File: src/rtl/modexp_sequencer.sv
// Left-to-right square-and-multiply sequencer driving a multiply/modulo datapath.
// Optional build macro MODEXP_SKIP_LEADING_ZEROS_EN starts the scan at the exponent's top set bit.
module modexp_sequencer #(
  parameter int E_WIDTH = 16,
  parameter int IDX_W   = $clog2(E_WIDTH)
) (
  input  logic               clk,
  input  logic               rst,
  input  logic               load_e,
  input  logic [E_WIDTH-1:0] e_in,
  input  logic               start,
  input  logic               op_done,
  output logic               busy,
  output logic               init_acc,
  output logic               op_start,
  output logic               op_sel,
  output logic [IDX_W-1:0]   bit_idx,
  output logic               done
);

  typedef enum logic [2:0] {
    IDLE      = 3'd0,
    INIT      = 3'd1,
    SQ_ISSUE  = 3'd2,
    SQ_WAIT   = 3'd3,
    MUL_ISSUE = 3'd4,
    MUL_WAIT  = 3'd5,
    DONE      = 3'd6
  } state_t;

  state_t             state;
  logic [E_WIDTH-1:0] e_reg;
  logic [E_WIDTH-1:0] shadow;

`ifdef MODEXP_SKIP_LEADING_ZEROS_EN
  function automatic logic [IDX_W-1:0] msb_idx(input logic [E_WIDTH-1:0] v);
    msb_idx = '0;
    for (int i = 0; i < E_WIDTH; i++) begin
      if (v[i]) msb_idx = IDX_W'(i);
    end
  endfunction
`endif

  // Moore outputs straight from the state register.
  assign busy     = (state != IDLE);
  assign init_acc = (state == INIT);
  assign op_start = (state == SQ_ISSUE) || (state == MUL_ISSUE);
  assign op_sel   = (state == MUL_ISSUE);
  assign done     = (state == DONE);

  always_ff @(posedge clk or posedge rst) begin
    if (rst) begin
      state   <= IDLE;
      e_reg   <= '0;
      shadow  <= '0;
      bit_idx <= '0;
    end else begin
      case (state)
        IDLE: begin
          if (load_e) e_reg <= e_in;
          if (start) begin
            // The run works on a snapshot so later loads cannot disturb it.
            shadow  <= load_e ? e_in : e_reg;
            bit_idx <= IDX_W'(E_WIDTH - 1);
            state   <= INIT;
          end
        end
        INIT: begin
          if (shadow == '0) begin
            state <= DONE;
          end else begin
`ifdef MODEXP_SKIP_LEADING_ZEROS_EN
            bit_idx <= msb_idx(shadow);
`endif
            state <= SQ_ISSUE;
          end
        end
        SQ_ISSUE: state <= SQ_WAIT;
        SQ_WAIT: begin
          if (op_done) begin
            if (shadow[bit_idx]) begin
              state <= MUL_ISSUE;
            end else if (bit_idx == '0) begin
              state <= DONE;
            end else begin
              bit_idx <= bit_idx - IDX_W'(1);
              state   <= SQ_ISSUE;
            end
          end
        end
        MUL_ISSUE: state <= MUL_WAIT;
        MUL_WAIT: begin
          if (op_done) begin
            // Zero check first so bit_idx never wraps.
            if (bit_idx == '0) begin
              state <= DONE;
            end else begin
              bit_idx <= bit_idx - IDX_W'(1);
              state   <= SQ_ISSUE;
            end
          end
        end
        DONE:    state <= IDLE;
        default: state <= IDLE;
      endcase
    end
  end

endmodule

File: config.mk
export PLATFORM = asap7
export DESIGN_NAME = modexp_sequencer
export DESIGN_NICKNAME = d
export VERILOG_FILES = /design/src/rtl/modexp_sequencer.sv
export SDC_FILE = /design/constraint.sdc
export NUM_CORES = 1
export LEC_CHECK = 0
export BUFFER_PORTS_ARGS = -buffer_cell BUFx2_ASAP7_75t_R
export CORE_MARGIN = 1.5
export CORE_UTILIZATION = 53
export CORNER = WC
export CTS_BUF_LIST = BUFx16f_ASAP7_75t_R
export DETAILED_ROUTE_END_ITERATION = 12
export HOLD_SLACK_MARGIN = 6.0
export PLACE_DENSITY = 0.75
export SYNTH_ARGS = -nofsm -noshare
export SYNTH_HDL_FRONTEND = slang
export SYNTH_SLANG_ARGS = --single-unit
File: constraint.sdc
# times in ps, capacitances in fF
create_clock -name clk -period 590 [get_ports clk]
set_input_delay 118 -clock clk [delete_from_list [all_inputs] [get_ports clk]]
set_output_delay 118 -clock clk [all_outputs]
set_load 3 [all_outputs]
File: asap7_excerpts/config.mk
# From asap7/config.mk (excerpt)
# The design's config.mk overrides what is set with ?=.
export DONT_USE_CELLS          = *x1p*_ASAP7* *xp*_ASAP7*
export DONT_USE_CELLS          += SDF* ICG*
export MIN_ROUTING_LAYER       ?= M2
export MIN_CLK_ROUTING_LAYER   ?= M4
export MAX_ROUTING_LAYER       ?= M7
File: asap7_excerpts/tech.lef
# From asap7/lef/asap7_tech_1x_201209.lef (excerpt)
LAYER M1
  TYPE ROUTING ;
  DIRECTION VERTICAL ;
  PITCH 0.036 ;
  WIDTH 0.018 ;
END M1
LAYER M2
  TYPE ROUTING ;
  DIRECTION HORIZONTAL ;
  WIDTH 0.018 ;
  PITCH 0.045 0.036 ;
END M2
LAYER M3
  TYPE ROUTING ;
  DIRECTION VERTICAL ;
  PITCH 0.036 ;
  WIDTH 0.018 ;
END M3
LAYER M4
  TYPE ROUTING ;
  DIRECTION HORIZONTAL ;
  PITCH 0.048 ;
  WIDTH 0.024 ;
END M4
LAYER M5
  TYPE ROUTING ;
  DIRECTION VERTICAL ;
  PITCH 0.048 ;
  WIDTH 0.024 ;
END M5
LAYER M6
  TYPE ROUTING ;
  DIRECTION HORIZONTAL ;
  PITCH 0.064 ;
  WIDTH 0.032 ;
END M6
LAYER M7
  TYPE ROUTING ;
  DIRECTION VERTICAL ;
  PITCH 0.064 ;
  WIDTH 0.032 ;
  TYPE ROUTING ;
  DIRECTION VERTICAL ;
END M7
# From asap7/lef/asap7sc7p5t_28_R_1x_220121a.lef (excerpt)
SITE asap7sc7p5t
  CLASS CORE ;
  SIZE 0.054 BY 0.270 ;
END asap7sc7p5t
File: asap7_excerpts/setRC.tcl
# From asap7/setRC.tcl (excerpt)
# Resistance in kohm and capacitance in fF, per um of wire. Final timing uses extracted values instead.
set_layer_rc -layer M2 -resistance 4.62311E-02 -capacitance 1.84542E-01
set_layer_rc -layer M3 -resistance 3.63251E-02 -capacitance 1.53955E-01
set_layer_rc -layer M4 -resistance 2.03083E-02 -capacitance 1.89434E-01
set_layer_rc -layer M5 -resistance 1.93005E-02 -capacitance 1.71593E-01
set_layer_rc -layer M6 -resistance 1.18619E-02 -capacitance 1.76146E-01
set_layer_rc -layer M7 -resistance 1.25311E-02 -capacitance 1.47030E-01
set_wire_rc -signal -resistance 3.23151E-02 -capacitance 1.73323E-01
set_wire_rc -clock -resistance 5.13971E-02 -capacitance 1.44549E-01
File: asap7_excerpts/cells.lib
/* Parts of the Liberty data used for synthesis and timing (excerpt, values as in the source).
   Cells: for some kinds of gate, the type with the most total area after synthesis of the first
   run. It also covers part of the worst setup path after synthesis of the first run. Delay tables
   are given for some arcs of that path, cut to the rows and columns near its slews and loads. Where
   several tables fit an arc's edges, the slowest sets its delay; tables that set no delay on this
   path are left out. Units and nominal conditions, the same in each file, are given once. Other
   cells, attributes and tables are omitted. */
/* asap7/lib/NLDM/asap7sc7p5t_AO_RVT_SS_nldm_211120.lib.gz */
library (asap7sc7p5t_AO_RVT_SS_nldm_211120) {
  delay_model : table_lookup;
  capacitive_load_unit (1,ff);
  leakage_power_unit : "1pW";
  time_unit : "1ps";
  voltage_unit : "1V";
  nom_temperature : 100;
  nom_voltage : 0.63;
  operating_conditions (PVT_0P63V_100C) {
    process : 1;
    temperature : 100;
    voltage : 0.63;
  }
  lu_table_template (delay_template_7x7_x1) {
    variable_1 : input_net_transition;
    variable_2 : total_output_net_capacitance;
  }
  cell (AO21x1_ASAP7_75t_R) {
    area : 0.08748;
    leakage_power () {
      value : 1595.57;
    }
    pin (Y) {
      direction : output;
      function : "(A1 * A2) + (B)";
      max_capacitance : 46.08;
    }
    pin (A1) {
      direction : input;
      capacitance : 0.514506;
    }
    pin (A2) {
      direction : input;
      capacitance : 0.528252;
    }
    pin (B) {
      direction : input;
      capacitance : 0.529141;
    }
  }
  cell (AOI22x1_ASAP7_75t_R) {
    area : 0.1458;
    pin (Y) {
      direction : output;
      function : "(!A1 * !B1) + (!A1 * !B2) + (!A2 * !B1) + (!A2 * !B2)";
      max_capacitance : 46.08;
      timing () {
        related_pin : "A2";
        timing_sense : negative_unate;
        timing_type : combinational;
        when : "(A1 * !B1 * B2)";
        cell_rise (delay_template_7x7_x1) {
          index_1 ("10, 20, 40");
          index_2 ("0.72, 1.44, 2.88");
          values ( \
            "18.1625, 22.9459, 32.3497", \
            "21.0395, 25.8535, 35.1798", \
            "26.5364, 31.9826, 41.4506" \
          );
        }
      }
    }
    pin (A1) {
      direction : input;
      capacitance : 0.987656;
    }
    pin (A2) {
      direction : input;
      capacitance : 1.12209;
    }
    pin (B1) {
      direction : input;
      capacitance : 0.901128;
    }
    pin (B2) {
      direction : input;
      capacitance : 1.03835;
    }
  }
}
/* asap7/lib/NLDM/asap7sc7p5t_INVBUF_RVT_SS_nldm_220122.lib.gz */
library (asap7sc7p5t_INVBUF_RVT_SS_nldm_211120) {
  lu_table_template (delay_template_7x7_x1) {
    variable_1 : input_net_transition;
    variable_2 : total_output_net_capacitance;
  }
  cell (BUFx6f_ASAP7_75t_R) {
    area : 0.1458;
    pin (Y) {
      direction : output;
      function : "A";
      max_capacitance : 184.32;
      timing () {
        related_pin : "A";
        timing_sense : positive_unate;
        timing_type : combinational;
        cell_fall (delay_template_7x7_x1) {
          index_1 ("40, 80, 160");
          index_2 ("5.76, 11.52");
          values ( \
            "39.0962, 44.7122", \
            "49.4843, 55.4354", \
            "63.2342, 69.599" \
          );
        }
      }
    }
    pin (A) {
      direction : input;
      capacitance : 1.11924;
    }
  }
}
/* asap7/lib/NLDM/asap7sc7p5t_OA_RVT_SS_nldm_211120.lib.gz */
library (asap7sc7p5t_OA_RVT_SS_nldm_211120) {
  lu_table_template (delay_template_7x7_x1) {
    variable_1 : input_net_transition;
    variable_2 : total_output_net_capacitance;
  }
  cell (OA211x2_ASAP7_75t_R) {
    area : 0.11664;
    leakage_power () {
      value : 2244.72;
    }
    pin (Y) {
      direction : output;
      function : "(A1 * B * C) + (A2 * B * C)";
      max_capacitance : 92.16;
    }
    pin (A1) {
      direction : input;
      capacitance : 0.452518;
    }
    pin (A2) {
      direction : input;
      capacitance : 0.481403;
    }
    pin (B) {
      direction : input;
      capacitance : 0.364942;
    }
    pin (C) {
      direction : input;
      capacitance : 0.375156;
    }
  }
  cell (OA21x2_ASAP7_75t_R) {
    area : 0.10206;
    pin (Y) {
      direction : output;
      function : "(A1 * B) + (A2 * B)";
      max_capacitance : 92.16;
      timing () {
        related_pin : "B";
        timing_sense : positive_unate;
        timing_type : combinational;
        when : "(A1 * !A2)";
        cell_rise (delay_template_7x7_x1) {
          index_1 ("10, 20, 40");
          index_2 ("1.44, 2.88, 5.76");
          values ( \
            "32.7354, 38.5181, 48.6489", \
            "35.238, 41.0318, 51.1656", \
            "40.1875, 45.9779, 56.11" \
          );
        }
      }
    }
    pin (A1) {
      direction : input;
      capacitance : 0.513005;
    }
    pin (A2) {
      direction : input;
      capacitance : 0.542924;
    }
    pin (B) {
      direction : input;
      capacitance : 0.531608;
    }
  }
}
/* asap7/lib/NLDM/asap7sc7p5t_SEQ_RVT_SS_nldm_220123.lib */
library (asap7sc7p5t_SEQ_RVT_SS_nldm_220123) {
  lu_table_template (delay_template_7x7) {
    variable_1 : input_net_transition;
    variable_2 : total_output_net_capacitance;
  }
  cell (DFFASRHQNx1_ASAP7_75t_R) {
    area : 0.37908;
    leakage_power () {
      value : 4004.39;
    }
    pin (QN) {
      direction : output;
      function : "IQN";
      max_capacitance : 46.08;
      timing () {
        related_pin : "CLK";
        timing_sense : non_unate;
        timing_type : rising_edge;
        cell_fall (delay_template_7x7) {
          index_1 ("5, 10");
          index_2 ("1.44, 2.88, 5.76, 11.52");
          values ( \
            "89.6984, 103.894, 124.444, 157.11", \
            "91.5516, 105.75, 126.286, 158.988" \
          );
        }
      }
    }
    pin (CLK) {
      direction : input;
      capacitance : 0.433982;
    }
    pin (D) {
      direction : input;
      capacitance : 0.527811;
    }
    pin (RESETN) {
      direction : input;
      capacitance : 0.704025;
    }
    pin (SETN) {
      direction : input;
      capacitance : 1.02641;
    }
    ff (IQN,IQNN) {
      clear : "!SETN";
      clocked_on : "CLK";
      next_state : "!D";
      preset : "!RESETN";
    }
  }
}
/* asap7/lib/NLDM/asap7sc7p5t_SIMPLE_RVT_SS_nldm_211120.lib.gz */
library (asap7sc7p5t_SIMPLE_RVT_SS_nldm_211120) {
  lu_table_template (delay_template_7x7_x1) {
    variable_1 : input_net_transition;
    variable_2 : total_output_net_capacitance;
  }
  cell (AND2x4_ASAP7_75t_R) {
    area : 0.1458;
    pin (Y) {
      direction : output;
      function : "(A * B)";
      max_capacitance : 184.32;
      timing () {
        related_pin : "B";
        timing_sense : positive_unate;
        timing_type : combinational;
        cell_fall (delay_template_7x7_x1) {
          index_1 ("10, 20");
          index_2 ("2.88, 5.76");
          values ( \
            "28.8199, 33.4569", \
            "32.4194, 37.0414" \
          );
        }
      }
    }
    pin (A) {
      direction : input;
      capacitance : 0.952813;
    }
    pin (B) {
      direction : input;
      capacitance : 0.914873;
    }
  }
  cell (OR5x1_ASAP7_75t_R) {
    area : 0.11664;
    pin (Y) {
      direction : output;
      function : "(A) + (B) + (C) + (D) + (E)";
      max_capacitance : 46.08;
      timing () {
        related_pin : "D";
        timing_sense : positive_unate;
        timing_type : combinational;
        cell_rise (delay_template_7x7_x1) {
          index_1 ("40, 80");
          index_2 ("0.72, 1.44, 2.88");
          values ( \
            "39.4509, 44.6891, 54.3976", \
            "50.9423, 56.2998, 65.9813" \
          );
        }
      }
    }
    pin (A) {
      direction : input;
      capacitance : 0.483058;
    }
    pin (B) {
      direction : input;
      capacitance : 0.434739;
    }
    pin (C) {
      direction : input;
      capacitance : 0.433194;
    }
    pin (D) {
      direction : input;
      capacitance : 0.434474;
    }
    pin (E) {
      direction : input;
      capacitance : 0.47167;
    }
  }
}
# The excerpt's cells in the synthesized netlist of the first run
# synth_cells_by_type
lib_cell	count	total_area_um2
DFFASRHQNx1	39	14.784
AO21x1	27	2.362
OA211x2	18	2.100
AOI22x1	4	0.583
BUFx6f	4	0.583
OA21x2	5	0.510
OR5x1	3	0.350
AND2x4	2	0.292
types not in the excerpt (24)	119	11.489
total	221	33.053

# Cell delays on the worst setup path before layout of the first run
# Ideal clock, no wire load.
# synth_launch
path_type	register -> register
launch_clock_arrival_ps	0.0
# synth_path_arcs
lib_cell	arc	edges	input_transition_ps	load_cap_fF	cell_delay_ps
DFFASRHQNx1	CLK -> QN	rise -> fall	0.0	3.70	107.9
BUFx6f	A -> Y	fall -> fall	67.8	5.83	46.4
AND2x4	B -> Y	fall -> fall	19.3	0.53	28.4
AO21x1	B -> Y	fall -> fall	10.8	1.12	35.3
AOI22x1	A2 -> Y	fall -> rise	19.9	1.79	28.1
AND5x2	E -> Y	rise -> rise	41.7	4.31	76.3
OR5x1	D -> Y	rise -> rise	45.5	0.53	39.6
OA21x2	B -> Y	rise -> rise	15.7	0.53	30.5
# synth_path_end
arrival_ps	392.6
t_required_ps	555.9
setup_slack_ps	163.3

==> results_dict.tcl, run 1 <==
set metrics [dict create \
    worst_pin_slew_ps 259 \
    io_pins 30 \
    cts_hold_buf 0 \
    fmax_ghz 2.01 \
    finalHoldViolCount 0 \
    dp_hpwl_um 416 \
    cts_tree "done" \
    grt_max_degree 40 \
    avgViaCountPerCell 6.48 \
    regToRegSetupSlack_ps 94 \
    reg2reg_depth 6 \
    firstDrtPassIters 4 \
    ir_drop_mv 2.16 \
    setup-tns-final_ps 0 \
    yosysUniqueCellTypes 32 \
    ys_seq_area_share_pct 44.7 \
    vias 2191 \
    drive_above_1_share_pct 31.9 \
    h-tree-depth 2 \
    cts_setup_buffers 0 \
    nNetsFinal 302 \
    path_class "register to register" \
    final_util_pct 65.3 \
    hold_depth 1 \
    wl_m4_um 52 \
    path_depth 6 \
    start_kind "register" \
    grt_overflow 0 \
    n_antenna_cell 0 \
    fp-row-count 28 \
    relSlewSlack_pct 19.1 \
    crit_path_end_kind "register" \
    syn_to_final_growth_pct 17.7 \
    required_ps 615 \
    path_cells "INVx2 -> AO21x1 -> AOI221x1 -> AND5x2 -> OR5x1 -> OA21x2" \
    grt_usage_pct 5.83 \
    coreArea_um2 59.6 \
    post-route-period-util_pct 84.1 \
    skew_ps 2.82 \
    p_leak_nw 369 \
    crit_slowest_cell "DFFASRHQNx1" \
    syn_area_per_cell_um2 0.150 \
    drt_iter0_drc 48 \
    numCtsBuffers 5 \
    wire_per_inst_um 1.64 \
    place.gp.congestion 0.537 \
    clock_sinks 39 \
    root_buffer "BUFx16f" \
    drc 0 \
    io_buffers 29 \
    status "finished clean" \
    drt-m2-wl_um 216 \
    grt_pass1_vias 1957 \
    layout_min_cycle_time_ps 496 \
    die_h_um 10.9 \
    power_mw 0.343 \
    maxCapViolations 0 \
    synthFlopType "DFFASRHQNx1" \
    hold_path.class "register to register" \
    setup_viol 0 \
    start_util_pct 55.5 \
    clock_latency_ps 55 \
    postSynthCellCount 221 \
    hold_slack_ps 88.2 \
    die_area_um2 119 \
    die_w_um 10.9 \
    wl_um 556 \
    syn_area_um2 33.1 \
    wl_m3_um 265 \
    arrival_ps 522 \
    cts_buffer_depth 2 \
    ys_async_sr_fraction_pct 100 \
    grt_pass1_wl_um 917 \
    cts_resized 0 \
    antenna_left 0 \
    power_density_nw_per_um2 8810 \
    crit_fanout 14 \
    path_buf_inv 1 \
    slowest_delay_ps 153 \
    synth_seq_cells 39 \
    ys_warn_count 1 \
    crit_family "flip-flops" \
    slew_viol_final 0 \
    rsz0062_at_grt "no" \
    path_clk_slew_ps 15 \
]
[metrics by stage]
step	instances	cell area, um2	setup slack [ps]
finish	338	38.9	93.6
global route	338	38.9	78.2
CTS	338	38.9	94.4
detailed placement	330	37.1	95.7
global placement	330	37.1	104
floorplan	259	34.7	163
[per-layer routing]
layer	global-route usage (%)	vias to the layer above	share of wire, %
M1	-	856	-
M2	13.1	1193	39
M3	10.8	117	48
M4	2.29	25	9.4
M5	2.40	0	3.8
M6	0	0	0
M7	0	-	0
[worst reg2reg max path: cells and delay by family (launching register included)]
kind,cells,stage delay [ps]
compound gates,3,117
buf+inv,1,72
flops,1,153
simple gates,2,126
[layout by cell type (no fill, tap or decap), types with 2 or more instances in the layout]
cell	netlist	layout
OA21x2	5	5
OA211x2	18	18
AND4x1	7	7
INVx1	8	7
AO21x1	27	27
AND2x4	2	2
INVx2	3	6
BUFx2	11	31
AND2x2	13	13
BUFx16f	0	5
AOI22x1	4	4
OR3x1	3	3
TIEHIx1	1	39
AOI21x1	16	16
NOR2x1	20	20
AND3x2	2	2
OR5x1	3	3
DFFASRHQNx1	39	39
OR4x1	2	2
NAND2x1	20	20
NOR3x2	2	2
[worst paths after layout]
path | from | endpoint
setup / recovery | bit_idx[0] | bit_idx[0]
hold / removal | shadow[4] | shadow[4]
setup reg to reg | bit_idx[0] | bit_idx[0]
hold reg to reg | shadow[4] | shadow[4]
max in group asynchronous | rst | shadow[4]
min in group asynchronous | rst | state[1]
[Yosys cell counts (2+ instances only)]
cell type    instances  area share [%]
AND2x2              13             3.4
AND2x4               2            0.88
AND3x2               2            0.62
AND4x1               7             2.2
AO21x1              27             7.1
AOI21x1             16             5.6
AOI22x1              4             1.8
BUFx2               11             2.4
BUFx6f               4             1.8
DFFASRHQNx1         39              45
INVx1                8             1.1
INVx2                3            0.53
NAND2x1             20             5.3
NOR2x1              20             5.3
NOR3x2               2             1.8
OA211x2             18             6.4
OA21x2               5             1.5
OR3x1                3            0.79
OR4x1                2            0.62
OR5x1                3             1.1
[kinds of logic after synthesis]
family	after synthesis	share of synthesized area, %
buf+inv	27	6.13
xor+xnor	1	0.485
compound gates	74	24.4
simple gates	79	24.1
flops	39	44.7
other cells	1	0.132
[cell type report]
class                      instances  area [um2]
clock buffer                       5        1.60
clock inverter                     3       0.190
fill                             331        20.7
inverter                          11       0.539
multi-input combinational        154        16.2
sequential                        39        14.8
tap                               56        1.63
tie                               39        1.71
timing repair buffer              31        2.26
[report_power, final]
part	leakage, nW	switching, mW	internal (mW)
combinational	231	0.0655	0.0696
sequential	100	0.0303	0.106
clock	37.8	0.0247	0.0468
total	369	0.120	0.222
Note: power is estimated with default switching activity, not from simulation.
==> inputs of run 2 (changes only) <==
ABC_AREA = 1   (was default)
clock period = 500 ps   (was 590 ps; I/O delays follow)
==> run 2 against run 1 <==
Against the previous run: total power grew 55%; combinational power is 110% higher; largest cell class unchanged; non-clock buffer count increased by 11; largest power group is now combinational cells; area after synthesis increased by 9.7%; core utilization shrank 0.29 points; first-iteration DRC count fell by 21%.
==> results_dict.tcl, run 2 <==
set metrics [dict create \
    ys_async_sr_fraction_pct 100 \
    grt_overflow 0 \
    die_w_um 11.3 \
    path_clk_slew_ps 15 \
    slew_viol_final 0 \
    nNetsFinal 353 \
    dp_hpwl_um 508 \
    antenna_left 0 \
    setup_viol 0 \
    reg2reg_to "bit_idx[3]" \
    wire_per_inst_um 1.63 \
    syn_area_um2 36.2 \
    maxCapViolations 0 \
    numCtsBuffers 5 \
    use_m3_pct 12.9 \
    grt_usage_pct 6.52 \
    yosysUniqueCellTypes 24 \
    placedInstanceArea_um2 41.4 \
    final_util_pct 65.0 \
    layout_common_cells "40 x BUFx2, 39 x DFFASRHQNx1, 39 x TIEHIx1" \
    setup-tns-final_ps 0 \
    p_leak_nw 390 \
    drive_above_1_share_pct 29.4 \
    globalRoutem4Util_pct 2.67 \
    fp-row-count 30 \
    ys_top_cells_by_count "39 x DFFASRHQNx1, 35 x AOI21x1, 27 x NAND2x1, 27 x OAI21x1" \
    layout_setup_ws_ps 19.1 \
    io_buffers 29 \
    finalHoldViolCount 0 \
    wl_m4_um 54 \
    path_cells "AND3x1 -> INVx1 -> BUFx2" \
    coreArea_um2 66.5 \
    clock_latency_ps 55 \
    busiest_layer "M2" \
    die_area_um2 127 \
    layout_min_cycle_time_ps 481 \
    crit_fanout 8 \
    vias 2441 \
    reg2reg_depth 9 \
    worst_pin_slew_ps 206 \
    crit_path_end_kind "primary output" \
    n_antenna_cell 0 \
    hold_path.class "primary input to async pin" \
    clock_sinks 39 \
    required_ps 400 \
    drt_iter0_drc 38 \
    rsz0062_at_grt "no" \
    arrival_ps 381 \
    grtUsagem2_pct 14.5 \
    synth_seq_cells 39 \
    cts_hold_buf 0 \
    grt_pass1_vias 2310 \
    skew_ps 2.79 \
    cts_tree "done" \
    status "finished clean" \
    wl_um 639 \
    regToRegSetupSlack_ps 43 \
    ys_seq_area_share_pct 40.8 \
    synth_largest_area_cell "DFFASRHQNx1" \
    place.gp.congestion 0.540 \
    grt_max_degree 33 \
    fmax_ghz 2.08 \
    synth_top_area_share_pct 40.8 \
    firstDrtPassIters 2 \
    synthTopCellsByArea "DFFASRHQNx1 41%, AOI21x1 11%, OAI21x1 8.7%" \
    io_pins 30 \
    crit_slowest_cell "DFFASRHQNx1" \
    grt_pass1_wl_mm 1.08 \
    synthFlopType "DFFASRHQNx1" \
    syn_area_per_cell_um2 0.138 \
    h-tree-depth 2 \
    final_area_um2 43.2 \
    start_util_pct 54.5 \
    ir_drop_mv 3.14 \
    power_mw 0.530 \
    wl_m3_um 317 \
    drc 0 \
    cts_setup_buffers 0 \
    syn_to_final_growth_pct 19.2 \
    pre_cts_slack_ps 45.0 \
    relSlewSlack_pct 35.5 \
    root_buffer "BUFx16f" \
    rr_startpoint "state[2]" \
    start_kind "register" \
    post-route-period-util_pct 96.2 \
    cts_resized 0 \
    avgViaCountPerCell 6.21 \
    synthMostInstantiatedCell "DFFASRHQNx1" \
    slowest_delay_ps 136 \
    die_h_um 11.3 \
    path_class "register to primary output" \
    ys_warn_count 1 \
    final_common_cell "BUFx2" \
    power_density_nw_per_um2 12300 \
    drt-m2-wl_um 249 \
    cts_buffer_depth 2 \
    postSynthCellCount 262 \
]
[run 2: cell types whose count changed after synthesis, sizes merged, moves of 3 or more]
cell | before | now
AND2 | 15 | 19
AND3 | 3 | 12
OA21 | 5 | 20
AOI21 | 16 | 35
AO21 | 27 | 12
INV | 11 | 18
OA211 | 18 | 0
OAI21 | 0 | 27
NAND2 | 21 | 29
OR5 | 3 | 0
[run 2: per-stage QoR]
step	hold slack, ps	instances
after floorplan	88.3	300
after global placement	92.2	385
after detailed placement	93.7	385
after CTS	83.8	393
after global routing	87.7	393
final	83.4	393
[run 2: kinds of logic (layout without fill, tap and decap cells)]
| family | count (synthesis) | after routing | share of synthesized area, % |
|---|---|---|---|
| compound gates | 97 | 97 | 29.6 |
| xor+xnor | 1 | 1 | 0.442 |
| buf+inv | 35 | 68 | 6.48 |
| flops | 39 | 39 | 40.8 |
| other cells | 1 | 39 | 0.121 |
| simple gates | 89 | 89 | 22.6 |
[run 2: area by class of cell]
| class | count | area, um2 |
|---|---|---|
| fill | 373 | 23.3 |
| multi-input combinational | 187 | 19.1 |
| sequential | 39 | 14.8 |
| timing repair buffer | 42 | 3.09 |
| tap | 60 | 1.75 |
| tie | 39 | 1.71 |
| clock buffer | 5 | 1.60 |
| inverter | 18 | 0.977 |
| clock inverter | 3 | 0.233 |
[run 2: where the power goes]
part / switching, mW / leakage, nW / internal, mW / total [mW]
Combinational: 0.162 / 251 / 0.117 / 0.279
Sequential: 0.0335 / 99.7 / 0.131 / 0.164
Clock: 0.0310 / 38.9 / 0.0559 / 0.0869
[run 2: routing by layer]
| metal | up-vias | part of all wire [%] |
|---|---|---|
| M6 | 0 | 0 |
| M2 | 1363 | 39 |
| M1 | 976 | - |
| M4 | 18 | 8.5 |
| M3 | 84 | 50 |
| M5 | 0 | 2.8 |
| M7 | - | 0 |
[run 2: worst max-delay path, delay by kind of cell (launching register included)]
kind | cells | cell delay [ps]
DFF | 1 | 136
and+or+nand+nor | 1 | 105
buffers and inverters | 2 | 82
[run 2: worst max path at each step]
stage / start / endpoint / cells after the start
2_1_floorplan: state[2] / bit_idx[0] / 9
3_3_place_gp: state[2] / bit_idx[3] / 9
3_5_place_dp: state[2] / bit_idx[3] / 9
4_1_cts: state[0] / busy / 3
5_1_grt: state[0] / busy / 3
6_report: state[0] / busy / 3
==> inputs of run 3 (changes only) <==
PLACE_DENSITY = 0.81   (was 0.75)
clock period = 420 ps   (was 500 ps; I/O delays follow)
==> run 3 against run 2 <==
Against the previous run: routed wire length stayed put; sequential power up 16%; total power rose by 23%; design area increased by 2.9%; count of clock-buffer cells in the layout stayed put; global-route usage rose by 0.079 points; first-iteration DRC count shrank 2.6%; register-to-register slack got worse by 23 ps; die area did not move; critical path depth rose by 2; critical endpoint is now op_start; largest cell class unchanged; largest power group unchanged; highest routed layer unchanged.
==> results_dict.tcl, run 3 (synthesis gave the netlist of run 2 again) <==
set metrics [dict create \
    path_cells "INVx3 -> BUFx6f -> AND3x4 -> AO21x1 -> BUFx2" \
    avgViaCountPerCell 6.38 \
    hold_slack_ps 75.1 \
    io_pins 30 \
    syn_to_final_growth_pct 22.7 \
    hold_path.startpoint "op_done" \
    antenna_left 0 \
    drc 0 \
    clock_sinks 39 \
    skew_ps 2.66 \
    relSlewSlack_pct 18.4 \
    arrival_ps 325 \
    setup_viol 0 \
    fin_cells 403 \
    reg2reg_depth 10 \
    p_switching_mw 0.272 \
    regToRegSetupSlack_ps 19 \
    die_w_um 11.3 \
    die_area_um2 127 \
    layout_common_cells "44 x BUFx2, 39 x DFFASRHQNx1, 39 x TIEHIx1" \
    placedInstanceArea_um2 42.1 \
    crit_fanout 4 \
    cts_tree "done" \
    io_buffers 29 \
    fmax_ghz 2.44 \
    path_class "register to primary output" \
    power_mw 0.651 \
    final_common_cell "BUFx2" \
    grt_usage_pct 6.60 \
    fp-row-count 30 \
    p_clk_share_pct 15.2 \
    slew_viol_final 0 \
    grt_max_degree 40 \
    wl_um 639 \
    worst_pin_slew_ps 261 \
    wire_per_inst_um 1.59 \
    cts_buffer_depth 2 \
    rr_startpoint "state[0]" \
    place.gp.congestion 0.549 \
    hold_path.class "primary input to register" \
    crit_slowest_cell "DFFASRHQNx1" \
    ir_drop_mv 3.54 \
    firstDrtPassIters 3 \
    hold_depth 3 \
    drt_iter0_drc 37 \
    die_h_um 11.3 \
    dp_cells 391 \
    crit_path_end_kind "primary output" \
    required_ps 336 \
    clock_latency_ps 55 \
    root_buffer "BUFx16f" \
    n_antenna_cell 0 \
    layout_min_cycle_time_ps 409 \
    p_comb_share_pct 55.6 \
    swShare_pct 41.7 \
    start_util_pct 54.5 \
    vias 2570 \
    dp_hpwl_um 496 \
    grt_pass1_vias 2417 \
    final_area_um2 44.5 \
    p_leak_nw 416 \
    final_util_pct 66.9 \
    internal_power_mw 0.379 \
    finalHoldViolCount 0 \
    nNetsFinal 363 \
    grt_overflow 0 \
    slowest_delay_ps 104 \
    start_kind "register" \
    pwr-share-seq_pct 29.2 \
    status "finished clean" \
    power_density_nw_per_um2 14600 \
    drive_above_1_share_pct 31.8 \
    reg2reg_to "state[2]" \
    post-route-period-util_pct 97.4 \
    rsz0062_at_grt "no" \
    grt_pass1_wl_mm 1.09 \
    path_clk_slew_ps 14 \
    whs_endpoint "state[0]" \
    maxCapViolations 0 \
    h-tree-depth 2 \
    coreArea_um2 66.5 \
    numCtsBuffers 5 \
]
-- run 3: routing by layer --
metal / vias up / GRT usage (%) / share of wire [%] / routed length [um]
M7: - / 0 / 0 / 0
M6: 0 / 0 / 0 / 0
M5: 0 / 2.32 / 3.4 / 22
M4: 19 / 2.54 / 10 / 64
M3: 119 / 13.0 / 49 / 316
M2: 1436 / 14.4 / 37 / 235
M1: 996 / - / - / -
-- run 3: metrics by stage --
step,setup WS (ps),setup TNS [ps]
global route,1.92,0
detailed placement,15.2,0
floorplan,-23.8,-95.1
finish,10.9,0
CTS,5.76,0
global placement,19.2,0
-- run 3: cell type report --
type                            count  area, um2
Clock inverter                      3      0.160
Sequential cell                    39       14.8
Inverter                           18      0.977
Multi-Input combinational cell    187       19.2
Fill cell                         356       22.0
Timing Repair Buffer               52       4.29
Tie cell                           39       1.71
Tap cell                           60       1.75
Clock buffer                        5       1.60
-- run 3: critical path, delay by kind of cell, from the launching register on --
| kind | cells | cell delay [ps] |
|---|---|---|
| DFF | 1 | 104 |
| buffers and inverters | 3 | 94 |
| and+or+nand+nor | 1 | 37 |
| AOI/OAI and AO/OA | 1 | 33 |
-- run 3: power groups by stage --
| stage | clock network [mW] | logic, mW | registers [mW] |
|---|---|---|---|
| floorplan | 0 | 0.299 | 0.190 |
| detailed placement | 0 | 0.348 | 0.195 |
| global placement | 0 | 0.342 | 0.194 |
| CTS | 0.100 | 0.360 | 0.191 |
| finish | 0.0991 | 0.362 | 0.190 |
| global route | 0.103 | 0.381 | 0.193 |
-- run 3: worst max-delay path by stage --
| stage | from | endpoint | slack [ps] |
|---|---|---|---|
| floorplan | state[2] | bit_idx[0] | -24 |
| global placement | state[0] | shadow[12] | 19 |
| detailed placement | state[2] | bit_idx[0] | 15 |
| CTS | state[2] | op_start | 6 |
| global route | state[0] | state[2] | 2 |
| finish | state[2] | op_start | 11 |
-- run 3: repair_timing --
action | CTS | global route
setup buffers | 3 | 1
endpoints found under the hold margin | 0 | 0
gates cloned | 0 | 0
gates resized for setup | 3 | 2
hold buffers | 0 | 0
setup endpoints to repair | 2 | 3
